[src/rtl/metronome_pkg.sv]
// metronome_pkg: shared command, state and source encodings for the metronome command arbiter
// Contents: CMD_* adjust codes, state_t FSM encoding, SRC_* grant source encoding.
package metronome_pkg;

    localparam logic [1:0] CMD_PLUS_1  = 2'b00;
    localparam logic [1:0] CMD_PLUS_5  = 2'b01;
    localparam logic [1:0] CMD_MINUS_1 = 2'b10;
    localparam logic [1:0] CMD_MINUS_5 = 2'b11;

    typedef enum logic [1:0] {
        ST_IDLE  = 2'd0,
        ST_ISSUE = 2'd1,
        ST_GAP   = 2'd2
    } state_t;

    localparam logic SRC_BTN  = 1'b0;
    localparam logic SRC_UART = 1'b1;

endpackage

[src/rtl/btn_repeat_gen.sv]
// btn_repeat_gen: button edge detect, conflict check, hold/auto-repeat timing and single pending slot
// Ports: i_clk, i_reset (async, active high); i_btn = {minus_5, minus_1, plus_5, plus_1} levels;
//        i_clr_pending drops the slot when the arbiter grants it; o_pending/o_code = pending request.
module btn_repeat_gen
    import metronome_pkg::*;
#(
    parameter int HOLD_CYCLES   = 25_000_000,
    parameter int REPEAT_CYCLES = 5_000_000
) (
    input  logic       i_clk,
    input  logic       i_reset,
    input  logic [3:0] i_btn,
    input  logic       i_clr_pending,
    output logic       o_pending,
    output logic [1:0] o_code
);
    localparam int CW = $clog2(HOLD_CYCLES > REPEAT_CYCLES ? HOLD_CYCLES : REPEAT_CYCLES) + 1;
    logic [3:0]    prev;
    logic [CW-1:0] cnt;
    logic          rep;
    logic          single, rise, held, fire;
    logic [1:0]    code;
    assign single = i_btn != 4'd0 && (i_btn & (i_btn - 4'd1)) == 4'd0;
    assign rise   = single && i_btn != prev;
    assign held   = single && i_btn == prev;
    // cnt is the number of cycles since the press (or since the last repeat)
    assign fire   = held && cnt == (rep ? CW'(REPEAT_CYCLES) : CW'(HOLD_CYCLES));
    // one-hot level to command code
    assign code   = {i_btn[3] | i_btn[2], i_btn[3] | i_btn[1]};
    always_ff @(posedge i_clk or posedge i_reset) begin
        if (i_reset) begin
            prev      <= '0;
            cnt       <= '0;
            rep       <= 1'b0;
            o_pending <= 1'b0;
            o_code    <= '0;
        end else begin
            prev <= i_btn;
            if (!single) begin
                cnt <= '0;
                rep <= 1'b0;
            end else if (rise) begin
                cnt <= CW'(1);
                rep <= 1'b0;
            end else if (fire) begin
                cnt <= CW'(1);
                rep <= 1'b1;
            end else if (cnt != '1) begin
                cnt <= cnt + 1'b1;
            end
            if (i_clr_pending) begin
                o_pending <= 1'b0;
            end else if ((rise || fire) && !o_pending) begin
                o_pending <= 1'b1;
                o_code    <= code;
            end
        end
    end
endmodule

[src/rtl/metronome_cmd_arbiter.sv]
// metronome_cmd_arbiter: round-robin arbiter turning button/UART tempo commands into gapped single-cycle pulses
// Ports: i_clk, i_reset (async, active high); i_btn_* debounced levels; i_uart_cmd_valid/i_uart_cmd
//        with combinational o_uart_cmd_ready; o_plus_1/o_plus_5/o_minus_1/o_minus_5 pulses;
//        o_busy (ISSUE or GAP); o_last_src (0 button, 1 UART).
module metronome_cmd_arbiter
    import metronome_pkg::*;
#(
    parameter int GAP_CYCLES    = 16,
    parameter int HOLD_CYCLES   = 25_000_000,
    parameter int REPEAT_CYCLES = 5_000_000
) (
    input  logic       i_clk,
    input  logic       i_reset,
    input  logic       i_btn_plus_1,
    input  logic       i_btn_plus_5,
    input  logic       i_btn_minus_1,
    input  logic       i_btn_minus_5,
    input  logic       i_uart_cmd_valid,
    input  logic [1:0] i_uart_cmd,
    output logic       o_uart_cmd_ready,
    output logic       o_plus_1,
    output logic       o_plus_5,
    output logic       o_minus_1,
    output logic       o_minus_5,
    output logic       o_busy,
    output logic       o_last_src
);
    localparam int GW = $clog2(GAP_CYCLES) + 1;
    state_t        state, state_n;
    logic          btn_pending, grant_uart, any_req, clr_btn;
    logic [1:0]    btn_code, code_q;
    logic          src_q;
    logic [GW-1:0] gap_cnt;
    btn_repeat_gen #(
        .HOLD_CYCLES  (HOLD_CYCLES),
        .REPEAT_CYCLES(REPEAT_CYCLES)
    ) u_btn (
        .i_clk        (i_clk),
        .i_reset      (i_reset),
        .i_btn        ({i_btn_minus_5, i_btn_minus_1, i_btn_plus_5, i_btn_plus_1}),
        .i_clr_pending(clr_btn),
        .o_pending    (btn_pending),
        .o_code       (btn_code)
    );
    assign any_req    = btn_pending || i_uart_cmd_valid;
    // with both requesting, the source that did not win last time goes first
    assign grant_uart = i_uart_cmd_valid && (!btn_pending || o_last_src == SRC_BTN);
    assign clr_btn    = state == ST_IDLE && btn_pending && !grant_uart;
    always_ff @(posedge i_clk or posedge i_reset) begin
        if (i_reset) state <= ST_IDLE;
        else         state <= state_n;
    end
    always_comb begin
        state_n = state == ST_IDLE  ? (any_req ? ST_ISSUE : ST_IDLE) :
                  state == ST_ISSUE ? ST_GAP :
                  (gap_cnt == '0 ? ST_IDLE : ST_GAP);
    end
    always_comb begin
        o_uart_cmd_ready = state == ST_IDLE && grant_uart;
        o_busy           = state != ST_IDLE;
        o_plus_1         = state == ST_ISSUE && code_q == CMD_PLUS_1;
        o_plus_5         = state == ST_ISSUE && code_q == CMD_PLUS_5;
        o_minus_1        = state == ST_ISSUE && code_q == CMD_MINUS_1;
        o_minus_5        = state == ST_ISSUE && code_q == CMD_MINUS_5;
    end
    always_ff @(posedge i_clk or posedge i_reset) begin
        if (i_reset) begin
            code_q     <= '0;
            src_q      <= SRC_BTN;
            gap_cnt    <= '0;
            o_last_src <= SRC_BTN;
        end else if (state == ST_IDLE && any_req) begin
            code_q <= grant_uart ? i_uart_cmd : btn_code;
            src_q  <= grant_uart ? SRC_UART : SRC_BTN;
        end else if (state == ST_ISSUE) begin
            gap_cnt    <= GW'(GAP_CYCLES - 1);
            o_last_src <= src_q;
        end else if (state == ST_GAP && gap_cnt != '0) begin
            gap_cnt <= gap_cnt - 1'b1;
        end
    end
endmodule

[config.mk]
export PLATFORM = ihp-sg13g2
export DESIGN_NAME = metronome_cmd_arbiter
export DESIGN_NICKNAME = d
export VERILOG_FILES = /design/src/rtl/metronome_pkg.sv /design/src/rtl/btn_repeat_gen.sv /design/src/rtl/metronome_cmd_arbiter.sv
export SDC_FILE = /design/constraint.sdc
export NUM_CORES = 1
export LEC_CHECK = 0
export BUFFER_PORTS_ARGS = -buffer_cell sg13g2_buf_2
export CAP_MARGIN = 20
export CORE_MARGIN = 20
export CORE_UTILIZATION = 30
export DETAILED_ROUTE_END_ITERATION = 10
export PLACE_DENSITY = 0.58
export SLEW_MARGIN = 20
export SYNTH_ARGS = -nofsm -noshare
export SYNTH_HDL_FRONTEND = slang
export SYNTH_SLANG_ARGS = --single-unit
[constraint.sdc]
create_clock -name i_clk -period 1.4 [get_ports i_clk]
set_input_delay 0 -clock i_clk [delete_from_list [all_inputs] [get_ports i_clk]]
set_output_delay 0 -clock i_clk [all_outputs]
set_load 0.01 [all_outputs]
Word-level counts from Yosys, hierarchy flattened
Index checks and enable logic that the tools add are counted.
{ "word_totals": {"regBits": 45, "latch_bits": 0, "mem_bits_rw": 0, "mem_bits_ro": 0, "input_bits": 9, "output_inout_bits": 7, "n_memories": 0} }
{ "op_classes": {"n_addsub": 3, "mul": 0, "div": 0, "n_lt_le_gt_ge": 0, "n_eq_ne": 11, "n_shift": 0, "mux": 18, "bitwise": 6, "n_reduce_logical": 32} }
{ "op_table": {"columns": ["op", "n"], "rows": [
  ["26-bit two-way mux", 4],
  ["26-bit by 1-bit adder with 26-bit output, second input constant", 1],
  ["26-bit equality test", 1],
  ["26-bit != test, second input constant", 1],
  ["25-bit two-way mux", 1],
  ["1-bit logical AND", 15],
  ["5-bit two-way mux", 2],
  ["2-bit two-way mux", 4],
  ["1-bit two-way mux", 7],
  ["2-bit equality test, second input constant", 3],
  ["2-bit AND reduction", 3],
  ["2-bit nonzero test", 3],
  ["5-bit logical NOT", 1],
  ["5-bit nonzero test", 1],
  ["5-bit by 1-bit subtractor with 5-bit output, second input constant", 1],
  ["4-bit bitwise AND", 1],
  ["2-bit by 1-bit equality test with 1-bit output, second input constant", 2],
  ["4-bit equality test", 1],
  ["2-bit logical NOT", 2],
  ["4-bit logical NOT", 1],
  ["4-bit != test", 1],
  ["4-bit != test, second input constant", 1],
  ["4-bit nonzero test", 1],
  ["4-bit by 1-bit subtractor with 4-bit output, second input constant", 1],
  ["5 further kinds", 11]
]} }

Longest topological paths before layout
Gate-level depths: netlist of the first run.
{ "depth": {"word_depth": 10, "ltp_mapped": 8} }

Modules after synthesis
A second synthesis of the first run with hierarchy kept.
{ "hier_totals": {"cells_unflattened": 281, "area_unflattened_um2": 4659.3} }
{ "by_module_without_submodules": {"columns": ["mod", "instances", "cells_per_inst", "area_each_um2", "seq_area_each_um2"], "rows": [
  ["btn_repeat_gen", 1, 207, 3507.2, 1665.6],
  ["metronome_cmd_arbiter", 1, 74, 1152.1, 538.9]
]} }

Worst setup path before layout of the first run
OpenSTA, ideal clock, no wires.
{ "synth_timing": {"kind": "register -> register", "start": "register u_btn.cnt[6]", "end": "register u_btn.cnt[24]", "setup_time_ns": 0.118, "t_arrival_ns": 1.162, "required_ns": 1.282, "slack_ns": 0.120, "stages_incl_launch_ff": 6, "path_buffers": 0, "synth_period_minus_slack_ns": 1.280, "cell_sequence": "dfrbpq_1 -> nand4_1 -> nor4_2 -> nand3_1 -> mux2_1 -> and3_1"} }
{ "synth_between": {"elab_chain_cells": 5, "elab_cells_between_ends": 9, "classes_between": "1 x add/sub; 3 x eq/ne; 4 x mux; 1 x reduce/logical"} }
{ "synth_lines": {"columns": ["item", "line_no", "source"], "rows": [
  ["from (decl)", "btn_repeat_gen.sv:19", "logic [CW-1:0] cnt;"],
  ["from (signal assigned)", "btn_repeat_gen.sv:49", "cnt <= cnt + 1'b1;"],
  ["26-bit by 1-bit adder with 26-bit output / 26-bit equality test (equally long branches)", "btn_repeat_gen.sv:49, btn_repeat_gen.sv:27", null],
  ["26-bit two-way mux / 1-bit logical AND (equally long branches)", "btn_repeat_gen.sv:48, btn_repeat_gen.sv:27", null],
  ["26-bit two-way mux", "btn_repeat_gen.sv:45", "end else if (fire) begin"],
  ["26-bit two-way mux", "btn_repeat_gen.sv:42", "end else if (rise) begin"],
  ["26-bit two-way mux", "btn_repeat_gen.sv:39", "if (!single) begin"]
]} }
Parallel ways exist; a longest one is shown, timed or not. The select of a mux whose other input is x is not followed.
A chain may end at the register's enable or synchronous reset.

Worst setup path after layout of the first run
{ "layout_timing": {"start": "register u_btn.cnt[0]", "end": "register u_btn.cnt[18]"} }
The elaborated chain is that of the path after synthesis.

==> flow_summary_export.csv, run 1 <==
group,metric,value,unit
run_status,status,"completed",
floorplan,initial_core_util,0.310,
timing,setup_tns,0,ns
worst_setup_path,cp-start-kind,"register",
grt,grt_max_degree,9,
timing,timing.final.crit_share,0.942,
min_path,hold_class,"in -> reg",
timing,max_freq,0.758,GHz
routing,drt_wl_total,8.92,mm
worst_setup_path,crit_type,"reg -> reg",
floorplan,die_h,165,microns
routing,vias,2393,
synth,synth.most_common_cell,"dfrbpq_1",
synth,syn_inst,296,
clock_network,clkSlewWorstSetupHoldPaths,0.05,ns
routing,viasPerCell,6.61,
min_path,hold_end,"code_q[0]",
timing,fin_skew,0.00698,ns
routing,ant_nets,0,
synth,yosys_warnings,1,
placement,place.gp.congestion,0.453,
pwr,p_comb_frac,0.128,
floorplan,num_rows,32,
worst_setup_path,cp_data_required_time,1.51,ns
routing,drc,0,
worst_setup_path,worst_r2r_path_depth,6,
worst_setup_path,critical_path.max_stage_delay,0.30,ns
floorplan,nWellTaps,0,
timing,slew_headroom,0.872,
grt,grt_pass1_vias,2422,
worst_setup_path,path_cells,"nand4_1, buf_4, nor4_1, nand2_1, xor2_1, o21ai_1",
routing,drt-initial-drc-count,119,
synth,yosys.area.top_type_share,0.472,
placement,place_ws,0.0333,ns
clock_network,cts_tree,"done",
placement,place_hpwl,6.84,mm
finish,syn2layout_area_growth,14.8,%
finish,num_antenna_cells,0,
pwr,power_frac_clock,0.180,
pwr,leakage,622,nW
worst_setup_path,startpoint,"u_btn.cnt[0]",
worst_setup_path,path_buf_inv,1,
finish,fin_area,5360,sq um
synth,synth_largest_area_cell,"dfrbpq_1",
clock_network,cts_buffer_depth,2,
flow_run,max_cap_violations,0,
grt,track_usage,0.0477,
worst_setup_path,crit_family,"simple AND/OR/NAND/NOR gates",
routing,dr.pass1.iters,4,
finish,fin_nets,370,
worst_setup_path,reg2reg_to,"u_btn.cnt[18]",
synth,synthSimpleGateAreaFrac,0.281,
min_path,hold_depth,4,
synth,synth_cell_types,27,
placement,io_buffers,15,
synth,syn-num-nets,305,
pwr,powerDensity,562,nW/um^2
synth,synth_comb_area_leader,"simple AND/OR/NAND/NOR gates",
synth,synth.area.mux_share,0.0233,
timing,fin_crit,1.32,ns
routing,wl_per_cell,24.6,microns
finish,layout.cells.non_filler,362,
timing,whs,0.0448,ns
worst_setup_path,r2r_start,"u_btn.cnt[0]",
floorplan,die_x,165,microns
pwr,vdd_drop_max,5.95,mV
worst_setup_path,end_kind,"register",
timing,drv_slew,0,
floorplan,core,15000,sq um
worst_setup_path,arrival,1.43,ns
synth,synth_xor_area_frac,0.0529,
min_path,hp-start,"i_uart_cmd[0]",
timing,drv_fanout,0,
pwr,power.net_switching,601,uW
clock_network,cts-root-buf,"buf_4",
worst_setup_path,r2r_slack,0.08,ns
floorplan,die_area,27100,sq um
clock_network,cts_htree_levels,3,
synth,yosysSeqAreaShare,0.472,
grt,grt_pass1_wl,14.7,mm
worst_setup_path,critical_path.slowest_cell,"nor4_1",
clock_network,clkLatencyLatePin,0.24,ns
synth,synthTopCellsByCount,"dfrbpq_1, a21oi_1, nand4_1",
timing,worst_pin_slew,0.320,ns
floorplan,pin_count,16,
synth,synth_compound_area_frac,0.129,
grt,overflow,0,
synth,syn_area,4670,sq um
pwr,swShare,0.200,
clock_network,cts-buffers-inserted,9,
pwr,p_seq_frac,0.692,
timing,finalHoldViolCount,0,
synth,synth-seq-cells,45,
clock_network,clock-sinks,45,
pwr,p_int,2.41,mW
grt,antenna_found_initial,0,
synth,syn_area_per_cell,15.8,sq um
finish,drive_above_1_share,0.116,
placement,placed_area,5080,sq um
timing,setup_ws,0.0806,ns
worst_setup_path,cp_max_fo,8,
placement,place_inst,343,
timing,finalSetupViolations,0,
timing,rsz0062_at_grt,"no",
synth,yosys-top-cells-area,"dfrbpq_1, nand4_1, a21oi_1",
synth,ys.flop_type,"dfrbpq_1",
==> power by group through the flow <==
stage | logic (mW) | registers (mW) | clock network, mW
CTS | 0.392 | 2.08 | 0.566
finish | 0.386 | 2.08 | 0.541
global placement | 0.371 | 2.10 | 0
global route | 0.446 | 2.10 | 0.612
detailed placement | 0.381 | 2.11 | 0
floorplan | 0.274 | 2.09 | 0
==> layer usage <==
metal | vias to the layer above | share of wire | global-route usage | wire length, microns
Metal3 | 42 | 0.46 | 0.0800 | 4140
Metal5 | - | 0.0015 | 0 | 13
Metal4 | 2 | 0.028 | 0 | 252
Metal2 | 1115 | 0.51 | 0.115 | 4520
Metal1 | 1234 | - | - | -
==> worst max path at each step <==
stage | to | cells past startpoint
finish | u_btn.cnt[18] | 6
global route | u_btn.cnt[24] | 6
CTS | u_btn.cnt[19] | 6
detailed placement | u_btn.cnt[15] | 7
global placement | u_btn.cnt[15] | 7
floorplan | u_btn.cnt[24] | 5
==> cell families (layout without fill, tap and decap cells) <==
kind of cell	Yosys count	in the layout
and+or+nand+nor	136	136
xor gates and xnor gates	17	17
buffers and inverters	31	97
DFF	45	45
muxes	6	6
AOI/OAI and AO/OA	61	61
==> worst register-to-register path: stages, from the launching register on <==
cell and delay, ns:
dfrbpq_2 0.23, nand4_1 0.16, buf_4 0.14, nor4_1 0.30, nand2_1 0.15, xor2_1 0.12
o21ai_1 0.09
==> stage by stage <==
stage | power, mW | utilization
after floorplan | 2.36 | -
after global placement | 2.48 | 0.338
after detailed placement | 2.49 | 0.338
after CTS | 3.04 | 0.353
after global routing | 3.16 | 0.356
final | 3.01 | 0.356
==> layout make-up <==
| type | instances | area, sq um |
|---|---|---|
| Clock buffer | 9 | 131 |
| Clock inverter | 3 | 16.3 |
| Fill cell | 989 | 9680 |
| Inverter | 21 | 114 |
| Multi-Input combinational cell | 220 | 2290 |
| Sequential cell | 45 | 2210 |
| Timing Repair Buffer | 64 | 599 |
==> registers in the layout, summed over array words and instances (netlist names) <==
register         cells
src_q                1
u_btn.o_code         2
gap_cnt              5
code_q               2
u_btn.rep            1
state                2
u_btn.o_pending      1
u_btn.cnt           26
u_btn.prev           4
o_last_src           1
==> cell usage in the layout, fill, tap and decap left out, types with 10 or more instances in the layout <==
cell | Yosys | layout
buf_1 | 7 | 33
a21oi_1 | 26 | 26
nand2_1 | 18 | 18
nand3_1 | 14 | 14
nor2_1 | 19 | 19
nor3_1 | 11 | 10
o21ai_1 | 21 | 21
xnor2_1 | 14 | 14
inv_1 | 21 | 24
dfrbpq_1 | 45 | 42
buf_2 | 3 | 20
nor4_1 | 11 | 10
nand4_1 | 25 | 25
buf_4 | 0 | 14
a21o_1 | 13 | 13
==> repair_timing <==
item                                    CTS  global route
hold endpoints to repair                  5             0
resized for setup                         0             9
endpoints found under the setup margin    0            21
setup buffers                             0             2
hold buffers                              5             0
Note: power is estimated with default switching activity, not from simulation.
==> inputs of run 2 (changes only) <==
--- a/config.mk
+++ b/config.mk
@@ -11,6 +11,7 @@
 export CORE_UTILIZATION = 30
 export DETAILED_ROUTE_END_ITERATION = 10
 export PLACE_DENSITY = 0.58
+export REMOVE_ABC_BUFFERS = 1
 export SLEW_MARGIN = 20
 export SYNTH_ARGS = -nofsm -noshare
 export SYNTH_HDL_FRONTEND = slang
==> run 2 against run 1 <==
Against the previous run:
- critical path depth up 1
- cell count grew 1.1%
- hold slack worse by 0.036 ns
- clock-buffer cell count unchanged
- sequential power is essentially flat
- core utilization increased by 0.12 points
- highest routed layer unchanged
- setup slack got worse by 0.020 ns
- critical path type unchanged
- die area stayed put
- register-to-register slack lost 0.02 ns
==> flow_summary_export.csv, run 2 (same netlist as run 1, synthesis figures left out) <==
group,metric,value,unit
min_path,hold_class,"in -> async",
timing,worst_pin_slew,0.291,ns
floorplan,nWellTaps,0,
placement,place_ws,0.0369,ns
finish,top_regs,"u_btn.cnt x26, gap_cnt x5, u_btn.prev x4",
pwr,powerDensity,556,nW/um^2
finish,fin_area,5380,sq um
timing,finalHoldViolCount,0,
finish,drive_above_1_share,0.109,
timing,slew_headroom,0.884,
routing,drt-initial-drc-count,125,
timing,finalSetupViolations,0,
placement,placed_area,5100,sq um
floorplan,die_area,27100,sq um
routing,viasPerCell,6.30,
finish,top_register,"u_btn.cnt",
finish,layout.cells.non_filler,366,
placement,place_hpwl,6.86,mm
grt,antenna_found_initial,0,
worst_setup_path,cp-start-kind,"register",
placement,place.gp.congestion,0.471,
routing,ant_nets,0,
routing,drc,0,
flow_run,max_cap_violations,0,
floorplan,initial_core_util,0.310,
finish,fin_util,0.358,
grt,grt_pass1_wl,14.3,mm
clock_network,cts-buffers-inserted,9,
run_status,status,"completed",
pwr,finalPower,2.99,mW
worst_setup_path,end_kind,"register",
timing,timing.final.crit_share,0.957,
finish,fin_nets,374,
placement,io_buffers,15,
worst_setup_path,cp_data_required_time,1.50,ns
clock_network,cts_buffer_depth,2,
clock_network,clkLatencyLatePin,0.23,ns
timing,drv_slew,0,
timing,setup_ws,0.0608,ns
routing,vias,2306,
grt,grt_pass1_vias,2403,
floorplan,die_x,165,microns
grt,track_usage,0.0459,
timing,max_freq,0.747,GHz
finish,final_common_cell,"dfrbpq_1",
floorplan,num_rows,32,
grt,overflow,0,
worst_setup_path,cp_max_fo,5,
pwr,leakage,620,nW
clock_network,clkSlewWorstSetupHoldPaths,0.05,ns
finish,syn2layout_area_growth,15.2,%
clock_network,cts_htree_levels,3,
finish,final_cell_mix,"dfrbpq_1, buf_1, a21oi_1",
floorplan,pin_count,16,
pwr,vdd_drop_max,11.8,mV
timing,drv_fanout,0,
worst_setup_path,crit_type,"reg -> reg",
timing,setup_tns,0,ns
clock_network,cts-root-buf,"buf_4",
floorplan,die_h,165,microns
worst_setup_path,arrival,1.44,ns
finish,largest_register_ff_count,26,
placement,place_inst,346,
timing,whs,0.00872,ns
timing,fin_skew,0.00907,ns
routing,drt_wl_total,8.65,mm
timing,fin_crit,1.34,ns
floorplan,core,15000,sq um
routing,wl_per_cell,23.6,microns
clock_network,clock-sinks,45,
clock_network,cts_tree,"done",
grt,grt_max_degree,9,
routing,dr.pass1.iters,4,
finish,num_antenna_cells,0,
-- run 2: area by class of cell --
| class | count | area [sq um] |
|---|---|---|
| clock inverters | 3 | 16.3 |
| flip-flops and latches | 45 | 2210 |
| multi-input cells | 220 | 2290 |
| inverters | 21 | 114 |
| fillers | 999 | 9660 |
| repair buffers | 68 | 619 |
| clock buffers | 9 | 131 |
-- run 2: worst paths after layout --
check	from	endpoint	slack (ns)	depth (start not counted)
setup / recovery	u_btn.cnt[6]	u_btn.cnt[15]	0.06	7
hold / removal	i_reset	gap_cnt[3]	0.009	2
setup reg to reg	u_btn.cnt[6]	u_btn.cnt[15]	0.06	7
hold reg to reg	gap_cnt[4]	gap_cnt[4]	0.29	2
max in group asynchronous	i_reset	u_btn.cnt[9]	0.92	4
min in group i_clk	i_uart_cmd[0]	code_q[0]	0.05	4
-- run 2: worst max-delay path, stage by stage (launching register included) --
cell      delay [ns]
dfrbpq_1        0.23
nand4_1         0.17
buf_2           0.14
nor4_1          0.16
and4_1          0.23
buf_1           0.13
o21ai_1         0.08
a21oi_1         0.08
-- run 2: power breakdown --
group,internal [mW],switching [mW]
Sequential,1.99,0.0977
Clock,0.243,0.283
Combinational,0.176,0.202
-- run 2: metal layers --
layer,up-vias,global-route usage,wire length [microns]
Metal2,1028,0.115,4710
Metal5,-,0,26
Metal1,1241,-,-
Metal3,34,0.0732,3770
Metal4,3,0,154
-- run 2: what timing repair did --
item / in CTS / in global routing
hold endpoints to repair: 5 / 0
setup buffers: 0 / 3
endpoints found under the setup margin: 0 / 14
hold buffers: 5 / 0
resized for setup: 0 / 6
==> inputs of run 3 (changes only) <==
--- a/config.mk
+++ b/config.mk
@@ -8,9 +8,10 @@
 export BUFFER_PORTS_ARGS = -buffer_cell sg13g2_buf_2
 export CAP_MARGIN = 20
 export CORE_MARGIN = 20
-export CORE_UTILIZATION = 30
+export CORE_UTILIZATION = 42
+export CTS_CLUSTER_DIAMETER = 60
 export DETAILED_ROUTE_END_ITERATION = 10
-export PLACE_DENSITY = 0.58
+export PLACE_DENSITY = 0.73
 export REMOVE_ABC_BUFFERS = 1
 export SLEW_MARGIN = 20
 export SYNTH_ARGS = -nofsm -noshare
==> run 3 against run 2 <==
Against the previous run:
- routed wire length grew 1.2%
- cell count shrank 1.1%
- non-clock buffer count shrank 4
- via count grew 3.2%
- critical path depth shrank 2
- hold slack gained 0.051 ns
- core utilization grew 14 points
- sequential power is essentially flat
- clock skew shrank 0.0038 ns
- largest cell class unchanged
==> flow_summary_export.csv, run 3 (same netlist as run 1, synthesis figures left out) <==
group,metric,value,unit
run_status,status,"completed",
worst_setup_path,arrival,1.42,ns
timing,setup_tns,0,ns
clock_network,cts_htree_levels,3,
timing,max_freq,0.757,GHz
pwr,p_comb_frac,0.131,
finish,drive_above_1_share,0.116,
floorplan,nWellTaps,0,
placement,place.gp.congestion,0.481,
worst_setup_path,crit_cells,5,
timing,drv_slew,0,
floorplan,core,10700,sq um
pwr,leakage,353,nW
pwr,p_seq_frac,0.694,
clock_network,cts_tree,"done",
clock_network,cts-buffers-inserted,9,
routing,drc,0,
routing,drt_wl_total,8.76,mm
worst_setup_path,cp_data_required_time,1.50,ns
placement,place_ws,0.0123,ns
routing,viasPerCell,6.57,
routing,dr.pass1.iters,4,
grt,antenna_found_initial,0,
floorplan,die_h,145,microns
routing,wl_per_cell,24.2,microns
worst_setup_path,cp_max_fo,5,
timing,fin_skew,0.00532,ns
worst_setup_path,critical_path.slowest_cell,"nand4_1",
min_path,hold_class,"in -> reg",
clock_network,cts_buffer_depth,2,
min_path,hold_depth,4,
grt,overflow,0,
worst_setup_path,crit_family,"simple AND/OR/NAND/NOR gates",
grt,track_usage,0.0562,
worst_setup_path,worst_r2r_path_depth,5,
routing,vias,2379,
floorplan,num_rows,27,
worst_setup_path,end_kind,"register",
finish,fin_nets,370,
pwr,vdd_drop_max,5.78,mV
timing,fin_crit,1.32,ns
timing,finalSetupViolations,0,
flow_run,max_cap_violations,0,
routing,ant_nets,0,
pwr,power.net_switching,603,uW
floorplan,die_x,145,microns
timing,drv_fanout,0,
clock_network,clkSlewWorstSetupHoldPaths,0.05,ns
clock_network,clkLatencyLatePin,0.23,ns
placement,io_buffers,15,
worst_setup_path,path_buf_inv,0,
finish,top_register,"u_btn.cnt",
grt,grt_max_degree,9,
worst_setup_path,path_cells,"nand4_1, nor4_1, xnor2_1, a21o_1, a21oi_1",
finish,syn2layout_area_growth,14.4,%
pwr,power_frac_clock,0.176,
timing,slew_headroom,0.868,
clock_network,cts-root-buf,"buf_4",
finish,largest_register_ff_count,26,
timing,worst_pin_slew,0.331,ns
pwr,swShare,0.200,
timing,finalHoldViolCount,0,
worst_setup_path,crit_type,"reg -> reg",
worst_setup_path,critical_path.max_stage_delay,0.32,ns
grt,grt_pass1_wl,13.9,mm
pwr,p_int,2.41,mW
finish,top_regs,"u_btn.cnt x26, gap_cnt x5, u_btn.prev x4",
clock_network,clock-sinks,45,
timing,timing.final.crit_share,0.943,
routing,drt-initial-drc-count,106,
pwr,powerDensity,564,nW/um^2
finish,final_common_cell,"dfrbpq_1",
floorplan,die_area,21100,sq um
floorplan,pin_count,16,
grt,grt_pass1_vias,2268,
worst_setup_path,cp-start-kind,"register",
timing,setup_ws,0.0793,ns
placement,place_hpwl,6.40,mm
floorplan,initial_core_util,0.435,
finish,num_antenna_cells,0,
finish,final_cell_mix,"dfrbpq_1, buf_1, a21oi_1",
==> run 3: cell types whose count changed in the layout (fill, tap and decap cells not counted), sizes merged <==
cell  delta
buf      -4
==> run 3: final cells by class <==
cell class              count  area, sq um
clock buffers               9          131
fillers                   651         5390
repair buffers             64          586
flip-flops and latches     45         2210
clock inverters             3         16.3
multi-input cells         220         2280
inverters                  21          114
==> run 3: path summary, 6_finish.rpt <==
kind / slack, ns / from / to
setup / recovery: 0.08 / u_btn.cnt[5] / u_btn.cnt[16]
hold / removal: 0.06 / i_uart_cmd[0] / code_q[0]
setup reg to reg: 0.08 / u_btn.cnt[5] / u_btn.cnt[16]
hold reg to reg: 0.31 / code_q[1] / code_q[1]
max in group asynchronous: 0.86 / i_reset / u_btn.cnt[8]
min in group asynchronous: 0.07 / i_reset / u_btn.cnt[21]
==> run 3: power groups by stage <==
stage	clock network [mW]	logic [mW]	registers (mW)
2_1_floorplan	0	0.273	2.09
4_1_cts	0.547	0.396	2.09
6_report	0.529	0.394	2.09
3_3_place_gp	0	0.363	2.10
3_5_place_dp	0	0.385	2.11
5_1_grt	0.596	0.445	2.11
==> run 3: timing repair <==
| action | in CTS | in global routing |
|---|---|---|
| setup buffers | 0 | 4 |
| hold buffers | 5 | 0 |
| hold endpoints to repair | 5 | 0 |
| gates resized for setup | 0 | 9 |
| endpoints found under the setup margin | 0 | 19 |
==> run 3: per-layer routing <==
metal / vias to the layer above / track usage / wire [microns]
Metal1: 1229 / - / -
Metal2: 1083 / 0.154 / 4950
Metal3: 64 / 0.0803 / 3440
Metal4: 3 / 0.000217 / 333
Metal5: - / 0 / 28
==> run 3: per-stage QoR <==
stage,utilization,instance area [sq um],cells,hold WS (ns),power [mW]
after floorplan,-,4590,286,0.0322,2.36
after CTS,0.492,5280,358,0.0475,3.03
after global placement,0.470,5050,341,0.121,2.46
final,0.498,5340,362,0.0600,3.01
after detailed placement,0.470,5050,341,0.127,2.49
after global routing,0.498,5340,362,0.0538,3.15
==> run 3: worst min-delay path, cell delays in order <==
cell     delay, ns
buf_2         0.06
mux2_1        0.11
nand2_1       0.04
o21ai_1       0.04
